This run uses the IHP SG13G2 PDK with a modified .lib file. The gates' delay, capacitance and power values were changed, so the results differ from those of the original IHP SG13G2. The other PDK files (.lef, .gds, wire RC) are unchanged.

`src/rtl/noc_serial_receiver.sv`:
```
// Serial NoC packet receiver: HEADER + N_FLITS payload flits (last is TAIL) -> {padding, packet}
// with a valid/ready handoff. Optional length checking and the err port via NOC_RX_LEN_CHECK_EN.
`ifndef FLIT_DATA_WIDTH
`define FLIT_DATA_WIDTH 16
`endif

module noc_serial_receiver #(
  parameter int unsigned PACKET_BITS  = 16,
  parameter int unsigned PADDING_BITS = 0
) (
  input  logic                                          clk,
  input  logic                                          rst_n,
  input  logic                                          down_enable,
  input  logic [`FLIT_DATA_WIDTH+1:0]                   down_flit,
  output logic                                          down_ack,
  output logic                                          down_rej,
  output logic                                          valid,
  input  logic                                          ready,
  output logic [PACKET_BITS-1:0]                        packet,
  output logic [((PADDING_BITS > 0) ? PADDING_BITS : 1)-1:0] padding
`ifdef NOC_RX_LEN_CHECK_EN
  ,
  output logic                                          err
`endif
);

  localparam int unsigned FDW     = `FLIT_DATA_WIDTH;
  localparam int unsigned N_FLITS = (PACKET_BITS + FDW - 1) / FDW;
  localparam int unsigned CW      = (N_FLITS > 1) ? $clog2(N_FLITS) : 1;
  localparam int unsigned PW      = (PADDING_BITS > 0) ? PADDING_BITS : 1;
  localparam logic [CW-1:0] LAST  = CW'(N_FLITS - 1);
`ifdef NOC_RX_LEN_CHECK_EN
  localparam bit LEN_CHECK = 1'b1;
`else
  localparam bit LEN_CHECK = 1'b0;
`endif

  // Flit layout: {type[1:0], payload[FDW-1:0]}
  typedef enum logic [1:0] {
    FLIT_IDLE   = 2'b00,
    FLIT_HEADER = 2'b01,
    FLIT_DATA   = 2'b10,
    FLIT_TAIL   = 2'b11
  } flit_type_e;

  typedef enum logic [1:0] {
    S_IDLE,
    S_RECEIVING,
    S_FULL
  } state_e;

  state_e                 state_q, state_d;
  logic [CW-1:0]          cnt_q, cnt_d;
  logic [PACKET_BITS-1:0] pkt_q, pkt_d;
  logic [PW-1:0]          pad_q, pad_d;
  logic                   ack_c, rej_c, wr_c, frame_err;
  flit_type_e             ftype;
  logic [FDW-1:0]         payload;
  logic [PW-1:0]          hdr_pad;

  assign ftype   = flit_type_e'(down_flit[FDW+1:FDW]);
  assign payload = down_flit[FDW-1:0];
  assign hdr_pad = (PADDING_BITS > 0) ? payload[PW-1:0] : '0;

  always_comb begin
    state_d   = state_q;
    cnt_d     = cnt_q;
    pkt_d     = pkt_q;
    pad_d     = pad_q;
    ack_c     = 1'b0;
    rej_c     = 1'b0;
    wr_c      = 1'b0;
    frame_err = 1'b0;
    case (state_q)
      S_IDLE: begin
        if (down_enable && ftype == FLIT_HEADER) begin
          ack_c   = 1'b1;
          pad_d   = hdr_pad;
          cnt_d   = '0;
          state_d = S_RECEIVING;
        end
      end
      S_RECEIVING: begin
        if (down_enable) begin
          ack_c = 1'b1;
          case (ftype)
            FLIT_HEADER: begin
              pad_d = hdr_pad;
              cnt_d = '0;
            end
            FLIT_DATA: begin
              if (LEN_CHECK && cnt_q == LAST) begin
                frame_err = 1'b1;
              end else begin
                wr_c  = 1'b1;
                cnt_d = (cnt_q == LAST) ? cnt_q : cnt_q + 1'b1;
              end
            end
            FLIT_TAIL: begin
              if (LEN_CHECK && cnt_q != LAST) begin
                frame_err = 1'b1;
              end else begin
                wr_c    = 1'b1;
                cnt_d   = '0;
                state_d = S_FULL;
              end
            end
            default: ;
          endcase
          if (frame_err) begin
            cnt_d   = '0;
            state_d = S_IDLE;
          end
        end
      end
      S_FULL: begin
        if (down_enable && ftype == FLIT_HEADER) rej_c = 1'b1;
        if (ready) state_d = S_IDLE;
      end
      default: state_d = S_IDLE;
    endcase
    // Slot cnt_q covers bits [cnt_q*FDW +: FDW]; bits at or above PACKET_BITS are dropped
    if (wr_c) begin
      for (int unsigned k = 0; k < N_FLITS; k++) begin
        for (int unsigned b = 0; b < FDW && (k * FDW + b) < PACKET_BITS; b++) begin
          if (cnt_q == CW'(k)) pkt_d[k*FDW+b] = payload[b];
        end
      end
    end
  end

  always_ff @(posedge clk or negedge rst_n) begin
    if (!rst_n) begin
      state_q <= S_IDLE;
      cnt_q   <= '0;
      pkt_q   <= '0;
      pad_q   <= '0;
    end else begin
      state_q <= state_d;
      cnt_q   <= cnt_d;
      pkt_q   <= pkt_d;
      pad_q   <= pad_d;
    end
  end

`ifdef NOC_RX_LEN_CHECK_EN
  logic err_q;
  always_ff @(posedge clk or negedge rst_n) begin
    if (!rst_n) err_q <= 1'b0;
    else        err_q <= frame_err;
  end
  assign err = err_q;
`endif

  assign valid    = (state_q == S_FULL);
  assign packet   = pkt_q;
  assign padding  = pad_q;
  assign down_ack = rst_n & ack_c;
  assign down_rej = rst_n & rej_c;

endmodule

```
`config.mk`:
```
export PLATFORM = ihp-sg13g2
export DESIGN_NAME = noc_serial_receiver
export DESIGN_NICKNAME = d
export VERILOG_FILES = /design/src/rtl/noc_serial_receiver.sv
export SDC_FILE = /design/constraint.sdc
export NUM_CORES = 1
export LEC_CHECK = 0
export BUFFER_PORTS_ARGS = -buffer_cell sg13g2_buf_4
export CAP_MARGIN = 0
export CORE_AREA = 24 24 87 90
export CTS_BUF_LIST = sg13g2_buf_16
export DETAILED_ROUTE_END_ITERATION = 7
export DIE_AREA = 0 0 111 114
export HOLD_SLACK_MARGIN = 0.05
export LIB_FILES = /design/modified/sg13g2_stdcell_typ_1p20V_25C.lib
export PLACE_DENSITY = 0.67
export SKIP_LAST_GASP = 1
export SYNTH_ARGS = -nofsm -noshare
export SYNTH_HDL_FRONTEND = slang
export SYNTH_SLANG_ARGS = --single-unit
```
`constraint.sdc`:
```
create_clock -name clk -period 2.3 [get_ports clk]
set_input_delay 0.46 -clock clk [delete_from_list [all_inputs] [get_ports clk]]
set_output_delay 0.46 -clock clk [all_outputs]
set_load 0.01 [all_outputs]
```
`ihp-sg13g2_excerpts/config.mk`:
```
# From ihp-sg13g2/config.mk (excerpt)
# The design's config.mk overrides what is set with ?=.
export DONT_USE_CELLS += \
sg13g2_lgcp_1 \
sg13g2_sighold \
sg13g2_slgcp_1 \
sg13g2_dfrbp_2
export CORE_MARGIN ?= 17.5
export PLACE_DENSITY ?= 0.65
export MIN_ROUTING_LAYER    ?= Metal2
export MAX_ROUTING_LAYER    ?= Metal5
```
`ihp-sg13g2_excerpts/tech.lef`:
```
# From ihp-sg13g2/lef/sg13g2_tech.lef (excerpt)
LAYER Metal2
  TYPE ROUTING ;
  DIRECTION VERTICAL ;
  PITCH 0.48 ;
  WIDTH 0.20 ;
END Metal2
LAYER Metal3
  TYPE ROUTING ;
  DIRECTION HORIZONTAL ;
  PITCH 0.42 ;
  WIDTH 0.20 ;
END Metal3
LAYER Metal4
  TYPE ROUTING ;
  DIRECTION VERTICAL ;
  PITCH 0.48 ;
  WIDTH 0.20 ;
END Metal4
LAYER Metal5
  TYPE ROUTING ;
  DIRECTION HORIZONTAL ;
  PITCH 0.42 ;
  WIDTH 0.20 ;
END Metal5
# From ihp-sg13g2/lef/sg13g2_stdcell.lef (excerpt)
SITE CoreSite
  CLASS CORE ;
  SIZE 0.48 BY 3.78 ;
END CoreSite
```
`ihp-sg13g2_excerpts/setRC.tcl`:
```
# From ihp-sg13g2/setRC.tcl (excerpt)
# Resistance in kohm and capacitance in pF, per um of wire. Final timing uses extracted values instead.
set_layer_rc -layer Metal2 -resistance 2.53519E-03 -capacitance 1.69121E-04
set_layer_rc -layer Metal3 -resistance 1.54329E-03 -capacitance 1.82832E-04
set_layer_rc -layer Metal4 -resistance 6.31424E-04 -capacitance 1.66454E-04
set_layer_rc -layer Metal5 -resistance 6.84051E-04 -capacitance 8.57431E-05
set_wire_rc -signal -resistance 2.07259E-03 -capacitance 1.73072E-04
set_wire_rc -clock -resistance 2.48603E-03 -capacitance 1.44812E-04
```
`ihp-sg13g2_excerpts/modified/cells.lib`:
```
/* modified .lib: these are not the original PDK's values */
/* An excerpt, not the whole library; the values are the modified ones that the flow read. It holds,
   for a selection of cell families, the type with the most instances after synthesis. It also
   covers part of the worst setup path after layout. Delay tables are given for some arcs of that
   path, cut to the rows and columns near its slews and loads. The other tables are samples, cut to
   their first index points. Everything else is left out. */
/* /design/modified/sg13g2_stdcell_typ_1p20V_25C.lib (modified) */
library (sg13g2_stdcell_typ_1p20V_25C) {
  delay_model : table_lookup;
  capacitive_load_unit (1,pf);
  leakage_power_unit : "1pW";
  time_unit : "1ns";
  voltage_unit : "1V";
  nom_voltage : 1.2;
  power_lut_template (POWER_7x7ds1) {
    variable_1 : input_transition_time;
    variable_2 : total_output_net_capacitance;
  }
  lu_table_template (TIMING_DELAY_7x7ds1) {
    variable_1 : input_net_transition;
    variable_2 : total_output_net_capacitance;
  }
  power_lut_template (passive_POWER_7x1ds1) {
    variable_1 : input_transition_time;
  }
  cell (sg13g2_a21oi_1) {
    area : 9.072;
    cell_leakage_power : 59.528;
    pin (Y) {
      direction : "output";
      function : "!((A1*A2)+B1)";
      timing () {
        related_pin : "A1";
        timing_sense : negative_unate;
        timing_type : combinational;
        cell_rise (TIMING_DELAY_7x7ds1) {
          index_1 ("0.0186, 0.0966");
          index_2 ("0.001, 0.0234");
          values ( \
            "0.0333062, 0.126879", \
            "0.0515799, 0.149925" \
          );
        }
      }
    }
    pin (A1) {
      direction : "input";
      capacitance : 0.00382768;
      rise_capacitance : 0.00379212;
      fall_capacitance : 0.00386324;
    }
    pin (A2) {
      direction : "input";
      capacitance : 0.00387285;
      rise_capacitance : 0.00393169;
      fall_capacitance : 0.00381401;
    }
    pin (B1) {
      direction : "input";
      capacitance : 0.00365543;
      rise_capacitance : 0.00374498;
      fall_capacitance : 0.00356589;
    }
  }
  cell (sg13g2_buf_4) {
    area : 14.5152;
    pin (X) {
      direction : "output";
      function : "A";
      timing () {
        related_pin : "A";
        timing_sense : positive_unate;
        timing_type : combinational;
        cell_rise (TIMING_DELAY_7x7ds1) {
          index_1 ("0.0186, 0.0966, 0.174");
          index_2 ("0.001, 0.0936, 0.156");
          values ( \
            "0.083618, 0.172837, 0.224783", \
            "0.132823, 0.223438, 0.275113", \
            "0.167641, 0.261174, 0.31265" \
          );
        }
      }
    }
    pin (A) {
      direction : "input";
      capacitance : 0.00488684;
      rise_capacitance : 0.00509414;
      fall_capacitance : 0.00467955;
    }
  }
  cell (sg13g2_buf_8) {
    area : 23.5872;
    cell_leakage_power : 374.053;
    pin (X) {
      direction : "output";
      function : "A";
      internal_power () {
        related_pin : "A";
        rise_power (POWER_7x7ds1) {
          index_1 ("0.0186, 0.0966");
          index_2 ("0.001, 0.1872");
          values ( \
            "0.0239889, 0.0267325", \
            "0.0235164, 0.0254148" \
          );
        }
      }
    }
    pin (A) {
      direction : "input";
      capacitance : 0.0113068;
      rise_capacitance : 0.0114957;
      fall_capacitance : 0.011118;
    }
  }
  cell (sg13g2_dfrbpq_1) {
    area : 48.9888;
    cell_leakage_power : 469.675;
    pin (Q) {
      direction : "output";
      function : "IQ";
      timing () {
        related_pin : "CLK";
        timing_sense : non_unate;
        timing_type : rising_edge;
        cell_rise (TIMING_DELAY_7x7ds1) {
          index_1 ("0.0186, 0.0966");
          index_2 ("0.001, 0.0234");
          values ( \
            "0.135991, 0.192754", \
            "0.168678, 0.225941" \
          );
        }
      }
    }
    pin (CLK) {
      direction : "input";
      capacitance : 0.00310204;
      rise_capacitance : 0.00332567;
      fall_capacitance : 0.00284114;
      internal_power () {
        rise_power (passive_POWER_7x1ds1) {
          index_1 ("0.0186, 0.0966");
          values ( \
            "0.00894791, 0.00863501" \
          );
        }
      }
    }
    pin (D) {
      direction : "input";
      capacitance : 0.00158997;
      rise_capacitance : 0.00157867;
      fall_capacitance : 0.00160129;
    }
    pin (RESET_B) {
      direction : "input";
      capacitance : 0.00569706;
      rise_capacitance : 0.00570818;
      fall_capacitance : 0.00568779;
    }
    ff (IQ,IQN) {
      clear : "RESET_B'";
      clocked_on : "CLK";
      next_state : "D";
    }
  }
  cell (sg13g2_inv_1) {
    area : 5.4432;
    cell_leakage_power : 32.1316;
    pin (Y) {
      direction : "output";
      function : "!(A)";
      timing () {
        related_pin : "A";
        timing_sense : negative_unate;
        timing_type : combinational;
        cell_fall (TIMING_DELAY_7x7ds1) {
          index_1 ("0.0186, 0.0966, 0.174");
          index_2 ("0.001, 0.0234, 0.039");
          values ( \
            "0.0238606, 0.0865778, 0.12793", \
            "0.047621, 0.14142, 0.186578", \
            "0.0604882, 0.182274, 0.235406" \
          );
        }
      }
    }
    pin (A) {
      direction : "input";
      capacitance : 0.00407178;
      rise_capacitance : 0.00414526;
      fall_capacitance : 0.00399831;
    }
  }
  cell (sg13g2_mux2_1) {
    area : 18.144;
    cell_leakage_power : 123.169;
    pin (X) {
      direction : "output";
      function : "(!S*A0)+(S*A1)";
      timing () {
        related_pin : "A0";
        timing_sense : positive_unate;
        timing_type : combinational;
        cell_rise (TIMING_DELAY_7x7ds1) {
          index_1 ("0.0186, 0.0966, 0.174");
          index_2 ("0.001, 0.0234, 0.039");
          values ( \
            "0.0567666, 0.107509, 0.139404", \
            "0.0822841, 0.133266, 0.16523", \
            "0.0996486, 0.151272, 0.183339" \
          );
        }
      }
      internal_power () {
        related_pin : "S";
        rise_power (POWER_7x7ds1) {
          index_1 ("0.0186, 0.0966, 0.174");
          index_2 ("0.001, 0.0234, 0.039");
          values ( \
            "0.00807833, 0.00841706, 0.00844153", \
            "0.00799703, 0.00831859, 0.00837057", \
            "0.00796926, 0.00822781, 0.00828263" \
          );
        }
      }
    }
    pin (A0) {
      direction : "input";
      capacitance : 0.00266933;
      rise_capacitance : 0.00271009;
      fall_capacitance : 0.00262856;
    }
    pin (A1) {
      direction : "input";
      capacitance : 0.00276923;
      rise_capacitance : 0.00280982;
      fall_capacitance : 0.00272863;
    }
    pin (S) {
      direction : "input";
      capacitance : 0.0048483;
      rise_capacitance : 0.00489273;
      fall_capacitance : 0.00480387;
    }
  }
  cell (sg13g2_nand2b_1) {
    area : 9.072;
    cell_leakage_power : 78.457;
    pin (Y) {
      direction : "output";
      function : "!(!A_N*B)";
      timing () {
        related_pin : "A_N";
        timing_sense : positive_unate;
        timing_type : combinational;
        cell_rise (TIMING_DELAY_7x7ds1) {
          index_1 ("0.0186, 0.0966, 0.174");
          index_2 ("0.001, 0.0234");
          values ( \
            "0.0468809, 0.105807", \
            "0.076897, 0.136336", \
            "0.0958275, 0.155811" \
          );
        }
      }
    }
    pin (A_N) {
      direction : "input";
      capacitance : 0.00302694;
      rise_capacitance : 0.00306734;
      fall_capacitance : 0.00298655;
    }
    pin (B) {
      direction : "input";
      capacitance : 0.00408425;
      rise_capacitance : 0.00424401;
      fall_capacitance : 0.0039245;
    }
  }
  cell (sg13g2_nor2_2) {
    area : 10.8864;
    cell_leakage_power : 79.6133;
    pin (Y) {
      direction : "output";
      function : "!(A+B)";
    }
    pin (A) {
      direction : "input";
      capacitance : 0.00580332;
      rise_capacitance : 0.0057576;
      fall_capacitance : 0.00584904;
    }
    pin (B) {
      direction : "input";
      capacitance : 0.00560432;
      rise_capacitance : 0.00575112;
      fall_capacitance : 0.00545751;
    }
  }
  cell (sg13g2_nor4_1) {
    area : 10.8864;
    pin (Y) {
      direction : "output";
      function : "!(A+B+C+D)";
      timing () {
        related_pin : "B";
        timing_sense : negative_unate;
        timing_type : combinational;
        cell_rise (TIMING_DELAY_7x7ds1) {
          index_1 ("0.0186, 0.0966, 0.174");
          index_2 ("0.001, 0.0234");
          values ( \
            "0.0865589, 0.294696", \
            "0.106107, 0.315203", \
            "0.11918, 0.331587" \
          );
        }
      }
    }
    pin (A) {
      direction : "input";
      capacitance : 0.00298675;
      rise_capacitance : 0.0029524;
      fall_capacitance : 0.00302109;
    }
    pin (B) {
      direction : "input";
      capacitance : 0.003003;
      rise_capacitance : 0.00299387;
      fall_capacitance : 0.00301212;
    }
    pin (C) {
      direction : "input";
      capacitance : 0.00297233;
      rise_capacitance : 0.00298617;
      fall_capacitance : 0.00295848;
    }
    pin (D) {
      direction : "input";
      capacitance : 0.00283259;
      rise_capacitance : 0.00292446;
      fall_capacitance : 0.00274073;
    }
  }
  cell (sg13g2_o21ai_1) {
    area : 9.072;
    cell_leakage_power : 63.32;
    pin (Y) {
      direction : "output";
      function : "!((A1+A2)*B1)";
      timing () {
        related_pin : "A1";
        timing_sense : negative_unate;
        timing_type : combinational;
        cell_rise (TIMING_DELAY_7x7ds1) {
          index_1 ("0.0186, 0.0966");
          index_2 ("0.001, 0.0234, 0.039");
          values ( \
            "0.0695152, 0.232572, 0.344223", \
            "0.0991622, 0.266273, 0.378219" \
          );
        }
      }
    }
    pin (A1) {
      direction : "input";
      capacitance : 0.00354013;
      rise_capacitance : 0.00363739;
      fall_capacitance : 0.00344287;
    }
    pin (A2) {
      direction : "input";
      capacitance : 0.00350763;
      rise_capacitance : 0.00370392;
      fall_capacitance : 0.00331134;
    }
    pin (B1) {
      direction : "input";
      capacitance : 0.00337011;
      rise_capacitance : 0.0034646;
      fall_capacitance : 0.00327562;
    }
  }
  cell (sg13g2_or3_2) {
    area : 14.5152;
    cell_leakage_power : 156.754;
    pin (X) {
      direction : "output";
      function : "(A+B+C)";
      timing () {
        related_pin : "A";
        timing_sense : positive_unate;
        timing_type : combinational;
        cell_rise (TIMING_DELAY_7x7ds1) {
          index_1 ("0.0186, 0.0966, 0.174");
          index_2 ("0.001, 0.0468");
          values ( \
            "0.0901071, 0.179232", \
            "0.143076, 0.233057", \
            "0.181027, 0.273461" \
          );
        }
      }
    }
    pin (A) {
      direction : "input";
      capacitance : 0.00253398;
      rise_capacitance : 0.0025421;
      fall_capacitance : 0.00252584;
    }
    pin (B) {
      direction : "input";
      capacitance : 0.00247111;
      rise_capacitance : 0.0025052;
      fall_capacitance : 0.00243701;
    }
    pin (C) {
      direction : "input";
      capacitance : 0.00234878;
      rise_capacitance : 0.0024451;
      fall_capacitance : 0.00225245;
    }
  }
  cell (sg13g2_tielo) {
    area : 7.2576;
    cell_leakage_power : 41.6506;
    pin (L_LO) {
      direction : "output";
      function : "0";
    }
  }
}
```
The following results are with the modified .lib, not the original.
Use of the excerpt's cells after synthesis
Cells by type
  dfrbpq_1: number 18, area of all instances 881.8 µm²
  mux2_1: number 10, area of all instances 181.4 µm²
  inv_1: number 3, area of all instances 16.3 µm²
  a21oi_1: number 2, area of all instances 18.1 µm²
  nand2b_1: number 2, area of all instances 18.1 µm²
  buf_8: number 1, area of all instances 23.6 µm²
  or3_2: number 1, area of all instances 14.5 µm²
  nor2_2: number 1, area of all instances 10.9 µm²
  nor4_1: number 1, area of all instances 10.9 µm²
  o21ai_1: number 1, area of all instances 9.1 µm²
  tielo: number 1, area of all instances 7.3 µm²
  other types (6): number 12, area of all instances 176.0 µm²
  all cells: number 53, area of all instances 1368.1 µm²

Cell delays on the worst setup path of the routed design
Extracted parasitics: loads include the wires, and delays are computed at the effective capacitance, not at the whole load.
Launch
  path type: input to output
  arrival at the input port: 0.4600 ns
Arc by arc
  buf_4: arc A -> X, edges rise -> rise, wire delay to the input 0.0002 ns, input transition 0.0003 ns, load capacitance 0.0377 pF, cell delay 0.1070 ns
  inv_1: arc A -> Y, edges rise -> fall, wire delay to the input 0.0008 ns, input transition 0.0611 ns, load capacitance 0.0095 pF, cell delay 0.0669 ns
  nor4_1: arc B -> Y, edges fall -> rise, wire delay to the input 0.0001 ns, input transition 0.0506 ns, load capacitance 0.0056 pF, cell delay 0.1372 ns
  buf_4: arc A -> X, edges rise -> rise, wire delay to the input 0.0000 ns, input transition 0.1254 ns, load capacitance 0.0155 pF, cell delay 0.1601 ns
At the end point
  arrival: 0.9324 ns
  required time: 1.8400 ns
  path slack: 0.9076 ns

The following results are with the modified .lib, not the original.
==> results.md <==
- Setup repair after global routing left no endpoint under its margin.
- Counting I/O delays and the setup requirement, the final critical path takes 1.39 ns.
- The initial core utilization is 36.0%.
- The number of resized instances in the post-cts repair step is 0.
- The initial antenna violation count is 0.
- The area occupied by registers is 882 sq um.
- Hold is met by 0.240 ns.
- The analysis attributes to cell leakage a power of 86.2 nW.
- The max-fanout violation count is 0.
- The first-pass GRT wire length is 4540 microns.
- For this floorplan the total number of well-tap instances is 0.
- After layout, the worst path uses 60.5% of the clock period.
- In this run the tightest slew margin relative to its limit is 88.8%.
- By startpoint and endpoint, the worst setup path is classified as primary input to primary output.
- The most frequent standard cell in the layout excluding fill and tap cells is sg13g2_buf_4.
- For the worst-skew pair, the clock arrives at the later sink with an insertion delay of 0.17 ns.
- The routed design uses 0 microns of Metal4 wire.
- Clock skew on the completed layout was measured at 0.00172 ns.
- The end of the worst register-to-register path is packet[11].
- The placeable core region is 0.00380 sq mm.
- The clock passes through at most 2 buffers.
- For this run, the detailed router's first-pass iteration total came to 2.
- For the worst setup path, the data required time is 1.84 ns.
- The detail-routed net length per standard cell is 29.3 microns.
- The worst reg2reg path startpoint is state_q[1].
- The post-synthesis instance area is 0.00137 sq mm.
- The nature of the critical path endpoint is a primary output.
- The net count of the finished layout is 124.
- The number of hold buffers added after CTS was 0.
- TritonCTS built the clock tree.
- The worst hold path depth is 1.
- The number of fill cells in the layout is 191.
- The Metal3 wire length is 1610 microns.
- The count of unique library cells instantiated by Yosys is 17.
- The post-detailed-route via-to-cell ratio is 5.45.
- For this run, the share of the core covered by cells in the final layout is 57.4%.
- Detailed routing inserted a total of 556 vias.
- For this run, design rule violations remaining after detail routing come to 0.
- The cell row count is 16.
- The area of the multi-input gates is 432 sq um.
- For this design the ratio of total power to cell area is 472 mW/mm^2.
- The path with the worst hold slack has its endpoint at state_q[0].
- The overall die height is 114 microns.
- The overall global routing resource usage is 3.51%.
- The library cells used most frequently in the layout, excluding fill and tap cells, are 40 x sg13g2_buf_4, 18 x sg13g2_dfrbpq_1, 10 x sg13g2_mux2_1, 6 x sg13g2_mux2_2.
- Counting every instance in the synthesized netlist gives 53.
- Clock-pin slew was measured on the worst setup and hold paths at 0.02 ns.
- The number of clock sinks is 18.
- The post-route netlist has 53.9% of its cells at a drive strength greater than 1.
- The global route total overflow is 0.
- The number of nets still failing antenna checks after routing is 0.
- The number of nets produced by synthesis is 75.
- The floorplan step defined a die boundary enclosing 0.0127 sq mm.
- The worst setup path is launched from a primary input.
- The flop and latch count out of synthesis is 18.
- From synthesis to final layout, the design area changed by 59.7%.
- The maximum fanout count along the critical path is 6.
- The number of placed instances, taps included, is 95.
- Based on the critical path, the design can be clocked at up to 718 MHz.
- The final number of setup-violating endpoints is 0.
- The minimum setup slack in the final design is 0.908 ns.
- Max-cap violations in this run came to 0.
- The first routing iteration left 15 violations.
- The horizontal die dimension is 111 microns.
- The total count of hold-check failures in the final report came to 0.
- In this run the mean area of a mapped cell was 25.8 sq um.
- The worst-case setup slack after placement is 0.907 ns.
- The final count of pins violating max slew is 0.
- The cell count of the worst reg-to-reg path is 4.
- The min-delay analysis places its worst path in the category flop to flop.
- The post-CTS setup buffer count is 0.
- After routing, the total negative slack on setup checks comes to 0 ns.
- The warning count from the yosys run is 1.
- The repair_antennas step left the layout with diodes totalling 0.
- The arrival time of data at the critical path endpoint is 0.93 ns.
- The H-tree generated during clock tree synthesis spans 2 levels.
- The clock tree root driver cell is sg13g2_buf_16.
- The placer congestion estimate is 0.557.
- The routed wire length is 2980 microns.
- Detailed placement ended at an HPWL of 2540 microns.
- For this design the top-level I/O count stands at 42.
- The final standard cell count with taps included and fillers excluded is 102.
- Summing the sequential cell areas from Yosys gives 64.5% of the chip area.
- The via count of the first global-routing pass was 624.
- In this run the register-to-register setup slack is 1.43 ns.
- In the final routing, the length of wire on Metal2 measures 1370 microns.
- The run finished with clean final reports.
- The worst ir drop on vdd is 0.00430 V.
- Entering global routing, the biggest net connects 9 pins.
- The count of buffers added on input and output ports is 40.
- The startpoint of the tightest hold check path is state_q[1].
- For the pin with the worst max-slew slack, the measured transition is 0.281 ns.
- The total CTS buffers is 5.
-- flip-flops by register name, indices dropped and copies added (netlist names) --
signal,flops
state_q,2
packet,16
-- critical path, stage by stage --
cell and delay, ns:
sg13g2_buf_4 0.11, sg13g2_inv_1 0.07, sg13g2_nor4_1 0.14, sg13g2_buf_4 0.16
-- routing by layer --
layer | part of all wire (%) | global-route usage, % | vias to the layer above
Metal1 | - | - | 294
Metal2 | 46 | 7.67 | 262
Metal3 | 54 | 6.48 | 0
Metal4 | 0 | 0 | 0
Metal5 | 0 | 0 | -
-- where the power goes --
part	switching [W]	internal [W]
Clock	0.000121	0.000207
Combinational	0.0000795	0.000127
Sequential	0.0000400	0.000456
-- cells by family after synthesis --
logic type      after synthesis  share of synthesized area, %
flops                        18                          64.5
mux                          16                          22.0
simple gates                 10                          7.56
buf+inv                       5                          3.45
compound gates                3                          1.99
other cells                   1                         0.531
-- metrics by stage --
step | area (sq um) | power (W)
after global placement | 1950 | 0.000711
after global routing | 2180 | 0.00108
final | 2180 | 0.00103
after detailed placement | 1950 | 0.000711
after floorplan | 1370 | 0.000576
after CTS | 2180 | 0.00105
-- synthesized netlist by cell type --
master | count | share of area, %
sg13g2_dfrbpq_1 | 18 | 64
sg13g2_mux2_1 | 10 | 13
sg13g2_mux2_2 | 6 | 8.8
sg13g2_inv_1 | 3 | 1.2
sg13g2_a21oi_1 | 2 | 1.3
sg13g2_nand2_1 | 2 | 1.1
sg13g2_nand2b_1 | 2 | 1.3
sg13g2_buf_1 | 1 | 0.53
sg13g2_buf_8 | 1 | 1.7
sg13g2_nand2_2 | 1 | 0.80
sg13g2_nand2b_2 | 1 | 1.1
sg13g2_nor2_2 | 1 | 0.80
sg13g2_nor3_1 | 1 | 0.66
sg13g2_nor4_1 | 1 | 0.80
sg13g2_o21ai_1 | 1 | 0.66
sg13g2_or3_2 | 1 | 1.1
sg13g2_tielo | 1 | 0.53
-- final cells by class --
class	instances	area share, %
Clock inverter	2	0.498
Multi-Input combinational cell	29	19.8
Inverter	3	0.748
Tie cell	1	0.332
Timing Repair Buffer	44	27.9
Clock buffer	5	10.4
Sequential cell	18	40.4
-- how the worst max path moves through the flow --
stage / slack, ns / start / to
2_1_floorplan: 1.16 / down_enable / down_rej
3_3_place_gp: 0.91 / rst_n / down_rej
3_5_place_dp: 0.91 / rst_n / down_rej
4_1_cts: 0.90 / rst_n / down_rej
5_1_grt: 0.82 / rst_n / down_rej
6_report: 0.91 / rst_n / down_rej
Power figures use the tool's default switching activity.
